--- src/rtl/pet_stats_engine_if.sv ---
// Connection bundle between the input decoder, the pet stats engine and the status driver.
// The requester side drives enable, care actions and revive; the engine side returns stats and status.
interface pet_stats_engine_if #(
  parameter int NUM_STATS = 6,
  parameter int STAT_W    = 4
);
  logic                          ena;
  logic                          action_valid;
  logic [3:0]                    action_id;
  logic                          action_ready;
  logic                          revive;
  logic [NUM_STATS*STAT_W-1:0]   stats_flat;
  logic [NUM_STATS-1:0]          low_flags;
  logic [1:0]                    vital_state;
  logic                          tick;

  modport master (
    output ena, action_valid, action_id, revive,
    input  action_ready, stats_flat, low_flags, vital_state, tick
  );

  modport slave (
    input  ena, action_valid, action_id, revive,
    output action_ready, stats_flat, low_flags, vital_state, tick
  );
endinterface

--- src/rtl/pet_stats_engine.sv ---
// Pet stats engine: saturating stat counters with LFSR-randomised periodic decay,
// care-action boosts over valid/ready, and an ALIVE/SICK/DEAD vitality machine.
module pet_stats_engine #(
  parameter int          NUM_STATS    = 6,
  parameter int          STAT_W       = 4,
  parameter int          TICK_COUNT   = 10_000_000,
  parameter int          INIT_VALUE   = 8,
  parameter int          BOOST        = 3,
  parameter int          LOW_THRESH   = 3,
  parameter int          DEATH_TICKS  = 4,
  parameter int          DECAY_RANDOM = 1,
  parameter logic [31:0] LFSR_SEED    = 32'h00001000
) (
  input logic               clk,
  input logic               rst_n,
  pet_stats_engine_if.slave bus
);

  localparam logic [1:0]  ST_ALIVE  = 2'b00;
  localparam logic [1:0]  ST_SICK   = 2'b01;
  localparam logic [1:0]  ST_DEAD   = 2'b10;
  localparam int          PRE_W     = (TICK_COUNT > 2) ? $clog2(TICK_COUNT) : 1;
  localparam int          CNT_W     = (DEATH_TICKS > 1) ? $clog2(DEATH_TICKS + 1) : 1;
  localparam int          FLAT_W    = NUM_STATS * STAT_W;
  localparam logic [31:0] LFSR_TAPS = 32'h80200003;
  localparam logic [PRE_W-1:0]  PRE_LAST  = PRE_W'(TICK_COUNT - 1);
  localparam logic [STAT_W-1:0] STAT_MAX  = {STAT_W{1'b1}};
  localparam logic [FLAT_W-1:0] INIT_FLAT = {NUM_STATS{STAT_W'(INIT_VALUE)}};

  function automatic logic [31:0] lfsr_next(input logic [31:0] v);
    return {1'b0, v[31:1]} ^ (v[0] ? LFSR_TAPS : 32'h0000_0000);
  endfunction

  function automatic logic [STAT_W-1:0] sat_dec(input logic [STAT_W-1:0] v, input logic [1:0] d);
    return (32'(v) > 32'(d)) ? STAT_W'(32'(v) - 32'(d)) : {STAT_W{1'b0}};
  endfunction

  function automatic logic [STAT_W-1:0] sat_boost(input logic [STAT_W-1:0] v);
    return ((32'(v) + 32'(BOOST)) > 32'(STAT_MAX)) ? STAT_MAX : STAT_W'(32'(v) + 32'(BOOST));
  endfunction

  function automatic logic [NUM_STATS-1:0] low_of(input logic [FLAT_W-1:0] f);
    logic [NUM_STATS-1:0] r;
    r = {NUM_STATS{1'b0}};
    for (int i = 0; i < NUM_STATS; i++) begin
      r[i] = (32'(f[i*STAT_W +: STAT_W]) < 32'(LOW_THRESH));
    end
    return r;
  endfunction

  logic [PRE_W-1:0]     presc_r;
  logic [31:0]          lfsr_r;
  logic                 tick_r;
  logic [FLAT_W-1:0]    stats_r;
  logic [NUM_STATS-1:0] low_r;
  logic [1:0]           state_r;
  logic [CNT_W-1:0]     cnt_r;

  logic                 dead_s;
  logic                 ready_s;
  logic                 xfer_s;
  logic                 decay_s;
  logic                 any_zero_s;
  logic [FLAT_W-1:0]    stats_nxt_s;
  logic [STAT_W-1:0]    cur_s;
  logic [STAT_W-1:0]    val_s;
  logic [1:0]           dec_s;
  logic [CNT_W-1:0]     cnt_inc_s;

  // Handshake qualification and the per-stat decay-then-boost datapath.
  always_comb begin
    dead_s      = (state_r == ST_DEAD);
    ready_s     = bus.ena && !dead_s;
    xfer_s      = bus.action_valid && ready_s;
    decay_s     = bus.ena && tick_r && !dead_s;
    cnt_inc_s   = cnt_r + CNT_W'(1);
    stats_nxt_s = stats_r;
    any_zero_s  = 1'b0;
    cur_s       = {STAT_W{1'b0}};
    val_s       = {STAT_W{1'b0}};
    dec_s       = 2'd1;
    for (int i = 0; i < NUM_STATS; i++) begin
      cur_s = stats_r[i*STAT_W +: STAT_W];
      dec_s = ((DECAY_RANDOM != 0) && lfsr_r[i]) ? 2'd2 : 2'd1;
      val_s = decay_s ? sat_dec(cur_s, dec_s) : cur_s;
      if (xfer_s && (32'(bus.action_id) == 32'(i))) begin
        val_s = sat_boost(val_s);
      end else begin
        val_s = val_s;
      end
      stats_nxt_s[i*STAT_W +: STAT_W] = val_s;
      if (val_s == {STAT_W{1'b0}}) begin
        any_zero_s = 1'b1;
      end else begin
        any_zero_s = any_zero_s;
      end
    end
  end

  // Prescaler and LFSR; tick is raised for the cycle after the prescaler wraps.
  always_ff @(posedge clk or negedge rst_n) begin
    if (!rst_n) begin
      presc_r <= {PRE_W{1'b0}};
      lfsr_r  <= LFSR_SEED;
      tick_r  <= 1'b0;
    end else if (bus.ena) begin
      lfsr_r <= lfsr_next(lfsr_r);
      if (presc_r == PRE_LAST) begin
        presc_r <= {PRE_W{1'b0}};
        tick_r  <= 1'b1;
      end else begin
        presc_r <= presc_r + PRE_W'(1);
        tick_r  <= 1'b0;
      end
    end else begin
      presc_r <= presc_r;
      lfsr_r  <= lfsr_r;
      tick_r  <= tick_r;
    end
  end

  // Stat registers, low flags and vitality state; the FSM only moves on decay ticks or revive.
  always_ff @(posedge clk or negedge rst_n) begin
    if (!rst_n) begin
      stats_r <= INIT_FLAT;
      low_r   <= low_of(INIT_FLAT);
      state_r <= ST_ALIVE;
      cnt_r   <= {CNT_W{1'b0}};
    end else if (!bus.ena) begin
      stats_r <= stats_r;
      low_r   <= low_r;
      state_r <= state_r;
      cnt_r   <= cnt_r;
    end else if (dead_s) begin
      if (bus.revive) begin
        stats_r <= INIT_FLAT;
        low_r   <= low_of(INIT_FLAT);
        state_r <= ST_ALIVE;
        cnt_r   <= {CNT_W{1'b0}};
      end else begin
        stats_r <= stats_r;
        low_r   <= low_r;
        state_r <= state_r;
        cnt_r   <= cnt_r;
      end
    end else begin
      stats_r <= stats_nxt_s;
      low_r   <= low_of(stats_nxt_s);
      if (decay_s) begin
        case (state_r)
          ST_ALIVE: begin
            if (any_zero_s) begin
              state_r <= (DEATH_TICKS <= 1) ? ST_DEAD : ST_SICK;
              cnt_r   <= CNT_W'(1);
            end else begin
              state_r <= ST_ALIVE;
              cnt_r   <= {CNT_W{1'b0}};
            end
          end
          ST_SICK: begin
            if (!any_zero_s) begin
              state_r <= ST_ALIVE;
              cnt_r   <= {CNT_W{1'b0}};
            end else if (32'(cnt_inc_s) >= 32'(DEATH_TICKS)) begin
              state_r <= ST_DEAD;
              cnt_r   <= cnt_inc_s;
            end else begin
              state_r <= ST_SICK;
              cnt_r   <= cnt_inc_s;
            end
          end
          default: begin
            state_r <= ST_ALIVE;
            cnt_r   <= {CNT_W{1'b0}};
          end
        endcase
      end else begin
        state_r <= state_r;
        cnt_r   <= cnt_r;
      end
    end
  end

  assign bus.action_ready = ready_s;
  assign bus.stats_flat   = stats_r;
  assign bus.low_flags    = low_r;
  assign bus.vital_state  = state_r;
  assign bus.tick         = tick_r & bus.ena;

endmodule

--- src/flat_wrapper.sv ---
// flat-port wrapper written by rule: the top's interface ports become plain ports
module pet_stats_engine_flat 
#(
  parameter int          NUM_STATS    = 6,
  parameter int          STAT_W       = 4,
  parameter int          TICK_COUNT   = 10_000_000,
  parameter int          INIT_VALUE   = 8,
  parameter int          BOOST        = 3,
  parameter int          LOW_THRESH   = 3,
  parameter int          DEATH_TICKS  = 4,
  parameter int          DECAY_RANDOM = 1,
  parameter logic [31:0] LFSR_SEED    = 32'h00001000
)
  (clk, rst_n, bus_ena, bus_action_valid, bus_action_id, bus_revive, bus_action_ready, bus_stats_flat, bus_low_flags, bus_vital_state, bus_tick);
  pet_stats_engine_if #(.NUM_STATS(NUM_STATS), .STAT_W(STAT_W)) bus_i ();
  input logic clk;
  input logic rst_n;
  input wire logic [$bits(bus_i.ena)-1:0] bus_ena;
  input wire logic [$bits(bus_i.action_valid)-1:0] bus_action_valid;
  input wire logic [$bits(bus_i.action_id)-1:0] bus_action_id;
  input wire logic [$bits(bus_i.revive)-1:0] bus_revive;
  output wire logic [$bits(bus_i.action_ready)-1:0] bus_action_ready;
  output wire logic [$bits(bus_i.stats_flat)-1:0] bus_stats_flat;
  output wire logic [$bits(bus_i.low_flags)-1:0] bus_low_flags;
  output wire logic [$bits(bus_i.vital_state)-1:0] bus_vital_state;
  output wire logic [$bits(bus_i.tick)-1:0] bus_tick;
  assign bus_i.ena = bus_ena;
  assign bus_i.action_valid = bus_action_valid;
  assign bus_i.action_id = bus_action_id;
  assign bus_i.revive = bus_revive;
  assign bus_action_ready = bus_i.action_ready;
  assign bus_stats_flat = bus_i.stats_flat;
  assign bus_low_flags = bus_i.low_flags;
  assign bus_vital_state = bus_i.vital_state;
  assign bus_tick = bus_i.tick;
  pet_stats_engine #(.NUM_STATS(NUM_STATS), .STAT_W(STAT_W), .TICK_COUNT(TICK_COUNT), .INIT_VALUE(INIT_VALUE), .BOOST(BOOST), .LOW_THRESH(LOW_THRESH), .DEATH_TICKS(DEATH_TICKS), .DECAY_RANDOM(DECAY_RANDOM), .LFSR_SEED(LFSR_SEED)) u_core (.clk(clk), .rst_n(rst_n), .bus(bus_i));
endmodule
--- config.mk ---
export PLATFORM = ihp-sg13g2
export DESIGN_NAME = pet_stats_engine_flat
export DESIGN_NICKNAME = d
export VERILOG_FILES = /design/src/rtl/pet_stats_engine_if.sv /design/src/rtl/pet_stats_engine.sv /design/src/flat_wrapper.sv
export SDC_FILE = /design/constraint.sdc
export NUM_CORES = 1
export LEC_CHECK = 0
export BUFFER_PORTS_ARGS = -buffer_cell sg13g2_buf_4
export CAP_MARGIN = 25
export CORE_ASPECT_RATIO = 0.75
export CORE_MARGIN = 20
export CORE_UTILIZATION = 61
export DETAILED_ROUTE_END_ITERATION = 8
export MAX_ROUTING_LAYER = Metal4
export PLACE_DENSITY = 0.93
export SLEW_MARGIN = 20
export SYNTH_ARGS = -nofsm -noshare
export SYNTH_HDL_FRONTEND = slang
export SYNTH_SLANG_ARGS = --single-unit
--- constraint.sdc ---
create_clock -name clk -period 2.06 [get_ports clk]
set_clock_uncertainty 0.15 [all_clocks]
set_input_delay 0.206 -clock clk [delete_from_list [all_inputs] [get_ports clk]]
set_output_delay 0.206 -clock clk [all_outputs]
set_load 0.02 [all_outputs]
# == Yosys cells after proc, flatten, opt, wreduce, memory -nomap -nowiden ==
# Index checks and enable logic that the tools add are counted.
# classes
n_lt_le_gt_ge,19
n_mux,56
bitwise_logic,2
addsub,14
n_eq_ne,9
n_reduce_logical,22
# op_table
op,count
$gt 32x4->1 const B,6
$mux 4,24
$mux 24,3
$mux 32,1
$xor 31x32->32,1
$add 4x2->5 const B,6
$logic_not 4->1,7
$add 24x1->24 const B,1
$eq 24x24->1 const B,1
$gt 4x2->1,6
$lt 4x2->1 const B,6
$sub 4x2->4,6
$mux 2,11
$mux 3,4
$mux 6,2
$logic_and 1x1->1,10
$mux 1,9
$eq 4x2->1 const B,2
$eq 4x3->1 const B,2
$pmux 3 s2,1
$eq 4x1->1 const B,1
$pmux 2 s2,1
$add 3x1->3 const B,1
$ge 3x3->1 const B,1
9 further kinds,9
# totals
inputBits,9
out_inout_bits,34
ff_bits,92
word_cells,129

# == Depth between registers and ports, before layout ==
# Gate-level depths: netlist (run 1).
# logic_depth
word_depth,19
depth_mapped,11
depth_no_buf,8

# == Least setup slack after synthesis (run 1) ==
# Ideal clock, no wire load.
# synth_timing
path_kind,input-to-reg
start,in bus_ena
end,reg u_core.presc_r[23]
n_path_buf,2
slack_ns,0.314
cell_stages,9
required_time_ns,1.792
t_arrival_ns,1.478
setup_ns,0.118
cell_sequence,buf_8 and4_1 and4_2 and4_1 and4_2 and3_1 buf_2 nand4_1 mux2_1
# synth_rtl
item,line_no,source
start: declaration,flat_wrapper.sv:18,input wire logic [$bits(bus_i.ena)-1:0] bus_ena;
end signal: assignment,pet_stats_engine.sv:103,presc_r <= {PRE_W{1'b0}};
end signal: assignment,pet_stats_engine.sv:109,presc_r <= {PRE_W{1'b0}};
end signal: assignment,pet_stats_engine.sv:112,presc_r <= presc_r + PRE_W'(1);
end: declaration,pet_stats_engine.sv:51,logic [PRE_W-1:0] presc_r;

# == Final worst setup path (run 1) ==
# layout_timing
start,in bus_ena
end,reg u_core.stats_r[18] (netlist: u_core.bus.stats_flat[18])
# layout_via
elab_chain_len,8
elab_cells_between_ends,12
classes_between,add/sub: 1; order compare: 1; mux: 4; reduce/logical: 6
# layout_lines
item,line_no,source
$logic_and 1x1->1 (2 in a row),pet_stats_engine.sv:75,decay_s = bus.ena && tick_r && !dead_s;
$mux 4,pet_stats_engine.sv:85,"val_s = decay_s ? sat_dec(cur_s, dec_s) : cur_s;"
$add 4x2->5,pet_stats_engine.sv:39,return ((32'(v) + 32'(BOOST)) > 32'(STAT_MAX)) ? STAT_MAX : STAT_W'(32'(v) + 32'(BOOST));
$gt 32x4->1,pet_stats_engine.sv:39,
$mux 4,pet_stats_engine.sv:39,
$mux 4,pet_stats_engine.sv:86,if (xfer_s && (32'(bus.action_id) == 32'(i))) begin
$mux 24,pet_stats_engine.sv:134,end else if (dead_s) begin
end signal: assignment,pet_stats_engine.sv:130,stats_r <= stats_r;
end signal: assignment,pet_stats_engine.sv:141,stats_r <= stats_r;
end signal: assignment,pet_stats_engine.sv:147,stats_r <= stats_nxt_s;
end: declaration,pet_stats_engine.sv:54,logic [FLAT_W-1:0] stats_r;
# Parallel ways exist; a longest one is shown, timed or not.
# A chain may end at the register's enable or synchronous reset.

==> summary.md, run 1 <==
| Metric | Value |
|---|---|
| Status | `finished with violations` |
| Failing checks | `max-fanout violations` |
| Critical path's most frequent cell | `a221oi_1` |
| Min-Delay Path Class | `in2async` |
| Residual DRC | `0` |
| Clock transition at the registers of the reported paths | `0.03 ns` |
| Largest net degree at the start of global routing | `17` |
| Netlist cell types | `33` |
| DR vias/cell | `7.20` |
| Setup CP Type | `in2reg` |
| Critical path capture point type | `register` |
| Num ports | `43` |
| Max incr delay on CP | `0.36 ns` |
| First-pass GRT wire length | `32500 µm` |
| IO buf count | `42` |
| Finished Cell Area | `11400 µm²` |
| # Max-Cap Violations | `0` |
| Most used DFF post-synth | `dfrbpq_1` |
| Register area share after synthesis | `44.6%` |
| Gp weighted congestion | `0.617` |
| Yosys warning total | `1` |
| Die area | `28300 µm²` |
| Final Setup Violations | `0` |
| Minimum clock period | `1.98 ns` |
| Critical path, cell by cell | `dlygate4sd3_1 -> buf_4 -> nand2_1 -> buf_1 -> nor3_1 -> a221oi_1 -> nand2_2 -> mux2_1 -> a221oi_1 -> a21oi_1` |
| Layout area overhead | `14.3%` |
| Cts bufs inserted | `17` |
| Crit path required time | `2.08 ns` |
| Synth top area share | `44.6%` |
| Slew Limit Fails | `0` |
| Number of synthesized register bits | `91` |
| Final #Nets | `723` |
| Maximum clock frequency | `505 MHz` |
| Core area | `15600 µm²` |
| Utilization after layout | `73.2%` |
| Final Hold Fails | `0` |
| Syn Inst Count | `643` |
| Antenna-violating nets left | `0` |
| Vias in the first global route | `5022` |
| Syn_area_per_cell | `15.5 µm²` |
| Commonest cells after routing, fill and taps aside | `91 x dfrbpq_1, 62 x buf_1, 61 x nand2_1` |
| GRT overflow | `0` |
| Global-route total usage across every layer | `13.7%` |
| Clock Tree Buf Depth | `2` |
| Critical-path top delay cell | `dlygate4sd3_1` |
| Root Buffer | `buf_8` |
| Commonest non-fill, non-tap cell in the layout | `dfrbpq_1` |
| Worst-skew pair later-pin latency | `0.30 ns` |
| Tap Cells | `0` |
| Syn Nets | `652` |
| Pwr dens | `527 nW/µm²` |
| CTS tree | `built` |
| Die Y | `151 µm` |
| ANT cells | `0` |
| CTS sink cnt | `91` |
| Peak VDD IR | `10.9 mV` |
| Initial DRC count | `480` |
| WP data arrival | `2.00 ns` |
| Share of layout cells above drive strength 1 | `11.0%` |
| Max-fanout violation count | `1` |
| Chip width | `188 µm` |
| Worst setup SP type | `input port` |
| Final wirelength | `20200 µm` |
| Yosys top cell by area | `dfrbpq_1` |
| Top post-synthesis cells by area | `dfrbpq_1 45%, mux2_1 6.2%, o21ai_1 5.4%` |
| Wire length per cell after detailed routing | `28.1 µm` |
| Unrepaired setup endpoints after global routing | `true` |
| Leak | `349 nW` |
| Placed cell areas | `10600 µm²` |
| Largest fanout on the critical path | `8` |
| Slew Limit Headroom | `86.3%` |
| Initial Util | `64.0%` |
| Slew @ Worst Pin | `0.342 ns` |
| Total number of vias | `5164` |
| Drt first pass iters | `5` |
| Synthesized area | `9990 µm²` |
| Fin crit share | `96.2%` |
| CTS H-tree lvls | `4` |
| Post-DP HPWL | `14700 µm` |
| Row cnt | `28` |
| Initial antenna violation count | `0` |
## kinds of logic (layout without fill, tap and decap cells)
| group | after synthesis | count (layout) | synth area share [%] |
|---|---|---|---|
| AOI/OAI and AO/OA | 141 | 141 | 14.5 |
| and+or+nand+nor | 262 | 262 | 24.4 |
| xor gates and xnor gates | 26 | 26 | 3.78 |
| buffers and inverters | 89 | 163 | 6.47 |
| muxes | 34 | 34 | 6.18 |
| DFF | 91 | 91 | 44.6 |
## registers in the layout (all words and copies together) (netlist names)
name,flops
u_core.lfsr_r,32
u_core.bus.stats_flat,24
u_core.presc_r,24
u_core.bus.low_flags,6
u_core.cnt_r,3
u_core.bus.vital_state,1
u_core.tick_r,1
## final timing paths
path,start,end,slack (ns),cells past startpoint
max,bus_ena,u_core.bus.stats_flat[18],0.08,10
min,rst_n,u_core.presc_r[19],0.1,2
max reg2reg,u_core.cnt_r[2],u_core.bus.stats_flat[18],0.12,8
min reg2reg,u_core.bus.low_flags[1],u_core.bus.low_flags[1],0.13,2
max in group asynchronous,rst_n,u_core.lfsr_r[6],1.14,4
min in group clk,bus_revive,u_core.cnt_r[0],0.11,4
## power breakdown
| part | internal [mW] | total, mW | switching [mW] |
|---|---|---|---|
| sequential | 3.00 | 3.24 | 0.244 |
| clock | 1.17 | 1.72 | 0.551 |
| combinational | 0.495 | 1.06 | 0.564 |
| total | 4.66 | 6.02 | 1.36 |
## critical path: cells and delay by family
kind | cells | cell delay [ns]
compound gates | 3 | 0.44
mux | 1 | 0.18
buf+inv | 3 | 0.65
simple gates | 3 | 0.51
## cell usage after synthesis, drive strengths merged (3+ instances only)
cell type	number
or2	8
dfrbpq	91
xnor2	18
a21oi	36
and2	10
or3	3
a21o	17
nor2b	12
a22oi	11
and3	3
nor4	20
o21ai	60
nand2b	30
nand2	65
nand4	20
inv	32
nor2	43
xor2	8
nand3	17
and4	9
mux2	34
nor3	19
buf	57
a221oi	17
## final cells by class
type | instances | area, µm²
clock inverters | 5 | 27.2
clock buffers | 17 | 749
inverters | 32 | 174
fillers | 638 | 4180
repair buffers | 109 | 1110
flip-flops and latches | 91 | 4460
multi-input cells | 463 | 4900
## layer usage
| layer | vias up | wire length [µm] | GRT usage (%) |
|---|---|---|---|
| Metal5 | - | 0 | - |
| Metal4 | 0 | 1490 | 0.413 |
| Metal3 | 308 | 8780 | 14.8 |
| Metal2 | 2393 | 9910 | 25.5 |
| Metal1 | 2463 | - | - |
## repair_timing
action / 4_1_cts / 5_1_grt
gates resized for setup: 0 / 3
hold buffers: 1 / 0
endpoints found under the hold margin: 2 / 0
setup endpoints to repair: 0 / 9
setup buffers: 0 / 2
## stage by stage
step	hold WS, ns	setup slack, ns	total power [mW]	TNS, ns	instances
2_1_floorplan	0.0969	0.314	3.91	0	643
4_1_cts	0.0867	0.0593	6.03	0	715
3_5_place_dp	0.131	0.150	4.28	0	692
6_report	0.0965	0.0791	6.02	0	717
5_1_grt	0.0793	-0.000851	6.23	-0.000851	717
3_3_place_gp	0.110	0.259	4.21	0	692
No activity file was read; power rests on OpenSTA's default activity.
==> run 2, diff against run 1 <==
CORE_MARGIN = not set   (was 20)
==> run 2 against run 1 <==
The run still ends with max-fanout violations unresolved. Clock power about the same. Non-clock buffer count down 6. Hold slack worse by 0.052 ns. Die area down 5.9%. Sequential share of layout area up 0.22 points. Via count down 1.2%. Critical path type is now reg2reg. Critical endpoint is now u_core.bus.stats_flat[14]. Highest routed layer unchanged.
==> summary.md, run 2 (synthesis gave the netlist of run 1 again) <==
| Metric | Value |
|---|---|
| Status | `finished with violations (unchanged)` |
| Failing checks | `max-fanout violations (unchanged)` |
| Critical path capture point type | `register (unchanged)` |
| CTS H-tree lvls | `4 (unchanged)` |
| ANT cells | `0 (unchanged)` |
| Share of layout cells above drive strength 1 | `10.8% (was 11.0%)` |
| Power Total | `6.03 mW (was 6.02 mW)` |
| Final Setup Violations | `0 (unchanged)` |
| Largest register FFs | `32 (unchanged)` |
| Clock Tree Buf Depth | `2 (unchanged)` |
| Peak VDD IR | `9.83 mV (was 10.9 mV)` |
| Cts bufs inserted | `17 (unchanged)` |
| Commonest non-fill, non-tap cell in the layout | `dfrbpq_1 (unchanged)` |
| Setup CP Type | `reg2reg (was in2reg)` |
| Reg2reg path depth | `8 (unchanged)` |
| Num ports | `43 (unchanged)` |
| CTS sink cnt | `91 (unchanged)` |
| Hold Crit Depth | `3` |
| Initial antenna violation count | `0 (unchanged)` |
| Worst Hold End | `u_core.presc_r[3]` |
| CTS tree | `built (unchanged)` |
| Worst path depth | `8 (was 10)` |
| Core area | `15600 µm² (unchanged)` |
| Final hold slack | `0.0446 ns (was 0.0965 ns)` |
| Post-Place Cells | `689 (was 692)` |
| Post-DP HPWL | `14500 µm (was 14700 µm)` |
| # Max-Cap Violations | `0 (unchanged)` |
| Root Buffer | `buf_8 (unchanged)` |
| Clock transition at the registers of the reported paths | `0.03 ns (about the same)` |
| Maximum clock frequency | `514 MHz (was 505 MHz)` |
| Leak | `352 nW (was 349 nW)` |
| Worst setup SP type | `register (was input port)` |
| DR vias/cell | `7.18 (was 7.20)` |
| IO buf count | `42 (unchanged)` |
| # Post-CTS Setup Buffers | `0 (unchanged)` |
| Initial Util | `64.0% (unchanged)` |
| RR Startpoint | `u_core.bus.vital_state[0] (was u_core.cnt_r[2])` |
| Largest Register | `u_core.lfsr_r (unchanged)` |
| Commonest cells after routing, fill and taps aside | `91 x dfrbpq_1, 61 x nand2_1, 60 x o21ai_1 (was 91 x dfrbpq_1, 62 x buf_1, 61 x nand2_1)` |
| Largest fanout on the critical path | `8 (unchanged)` |
| Drt first pass iters | `5 (unchanged)` |
| Reg2reg end | `u_core.bus.stats_flat[14] (was u_core.bus.stats_flat[18])` |
| Wire length per cell after detailed routing | `27.6 µm (was 28.1 µm)` |
| Final wirelength | `19600 µm (was 20200 µm)` |
| TNS Setup | `0 ns (unchanged)` |
| Vias in the first global route | `5025 (was 5022)` |
| Global-route total usage across every layer | `14.2% (was 13.7%)` |
| Utilization after layout | `72.8% (was 73.2%)` |
| Total number of vias | `5104 (was 5164)` |
| Die area | `26600 µm² (was 28300 µm²)` |
| Tap Cells | `0 (unchanged)` |
| Slew Limit Headroom | `84.8% (was 86.3%)` |
| GRT overflow | `0 (unchanged)` |
| Layout area overhead | `13.7% (was 14.3%)` |
| Non-Filler Instances | `711 (was 717)` |
| Max incr delay on CP | `0.25 ns (was 0.36 ns)` |
| CTS Hold Bufs | `0 (was 1)` |
| Fill count | `644 (was 638)` |
| Unrepaired setup endpoints after global routing | `false (was true)` |
| Min-Delay Path Class | `in2reg (was in2async)` |
| Cell family with the largest share of critical-path delay | `compound AO/OA/AOI/OAI gates (was buffers and inverters)` |
| Fin crit share | `94.5% (was 96.2%)` |
| Worst-skew pair later-pin latency | `0.30 ns (about the same)` |
| Row cnt | `28 (unchanged)` |
| Initial DRC count | `678 (was 480)` |
| Die Y | `146 µm (was 151 µm)` |
| Slew Limit Fails | `0 (unchanged)` |
| Antenna-violating nets left | `0 (unchanged)` |
| Gp weighted congestion | `0.588 (was 0.617)` |
| Final Hold Fails | `0 (unchanged)` |
| WP data arrival | `1.97 ns (was 2.00 ns)` |
| Slew @ Worst Pin | `0.381 ns (was 0.342 ns)` |
| Minimum clock period | `1.95 ns (was 1.98 ns)` |
| Max-fanout violation count | `1 (unchanged)` |
| Critical-path top delay cell | `nor2b_1 (was dlygate4sd3_1)` |
| Worst path bufs/invs | `1 (was 3)` |
| Largest net degree at the start of global routing | `17 (unchanged)` |
| Crit path required time | `2.09 ns (was 2.08 ns)` |
| Pwr dens | `532 nW/µm² (was 527 nW/µm²)` |
| FF-to-FF setup slack | `0.11 ns (was 0.12 ns)` |
| Hold path start | `bus_ena` |
| Residual DRC | `0 (unchanged)` |
| Chip width | `183 µm (was 188 µm)` |
| Final #Nets | `717 (was 723)` |
| First-pass GRT wire length | `32300 µm (was 32500 µm)` |
| Critical path, cell by cell | `nor2b_1 -> buf_1 -> nor3_1 -> a22oi_1 -> a21o_1 -> mux2_1 -> a221oi_1 -> a21oi_1 (was dlygate4sd3_1 -> buf_4 -> nand2_1 -> buf_1 -> nor3_1 -> a221oi_1 -> nand2_2 -> mux2_1 -> a221oi_1 -> a21oi_1)` |
| Post_cts resized | `0 (unchanged)` |
## run 2: cell type report
class	count	area (µm²)	area share [%]
clock inverter	5	27.2	0.240
inverter	32	174	1.53
clock buffer	17	749	6.60
timing repair buffer	103	1060	9.33
multi-input combinational	463	4880	43.0
sequential	91	4460	39.3
## run 2: per-layer routing
layer | global-route usage [%] | wire length (µm) | part of all wire, % | vias up
Metal3 | 15.5 | 8650 | 44 | 271
Metal2 | 26.5 | 9630 | 49 | 2384
Metal5 | - | 0 | 0 | -
Metal1 | - | - | - | 2449
Metal4 | 0.168 | 1340 | 6.8 | 0
## run 2: through the flow
stage	area (µm²)	worst slack (ns)
after floorplan	9990	0.314
after global placement	10600	0.282
after detailed placement	10600	0.178
after CTS	11400	0.171
after global routing	11400	0.00219
final	11400	0.114
## run 2: power breakdown
part	switching [mW]	internal [mW]
Clock	0.549	1.17
Combinational	0.559	0.492
Sequential	0.268	3.00
## run 2: worst min-delay path: cells and delay by family
kind	cells	cell delay [ns]
xor gates and xnor gates	1	0.08
buffers and inverters	1	0.07
and+or+nand+nor	1	0.09
## run 2: how the worst max path moves through the flow
stage	from	to	slack, ns
finish	u_core.bus.vital_state[0]	u_core.bus.stats_flat[14]	0.11
detailed placement	bus_ena	u_core.bus.stats_flat[3]	0.18
global route	u_core.bus.vital_state[0]	u_core.cnt_r[1]	0.002
floorplan	bus_ena	u_core.presc_r[23]	0.31
global placement	bus_ena	u_core.presc_r[23]	0.28
CTS	u_core.bus.vital_state[0]	u_core.bus.stats_flat[14]	0.17
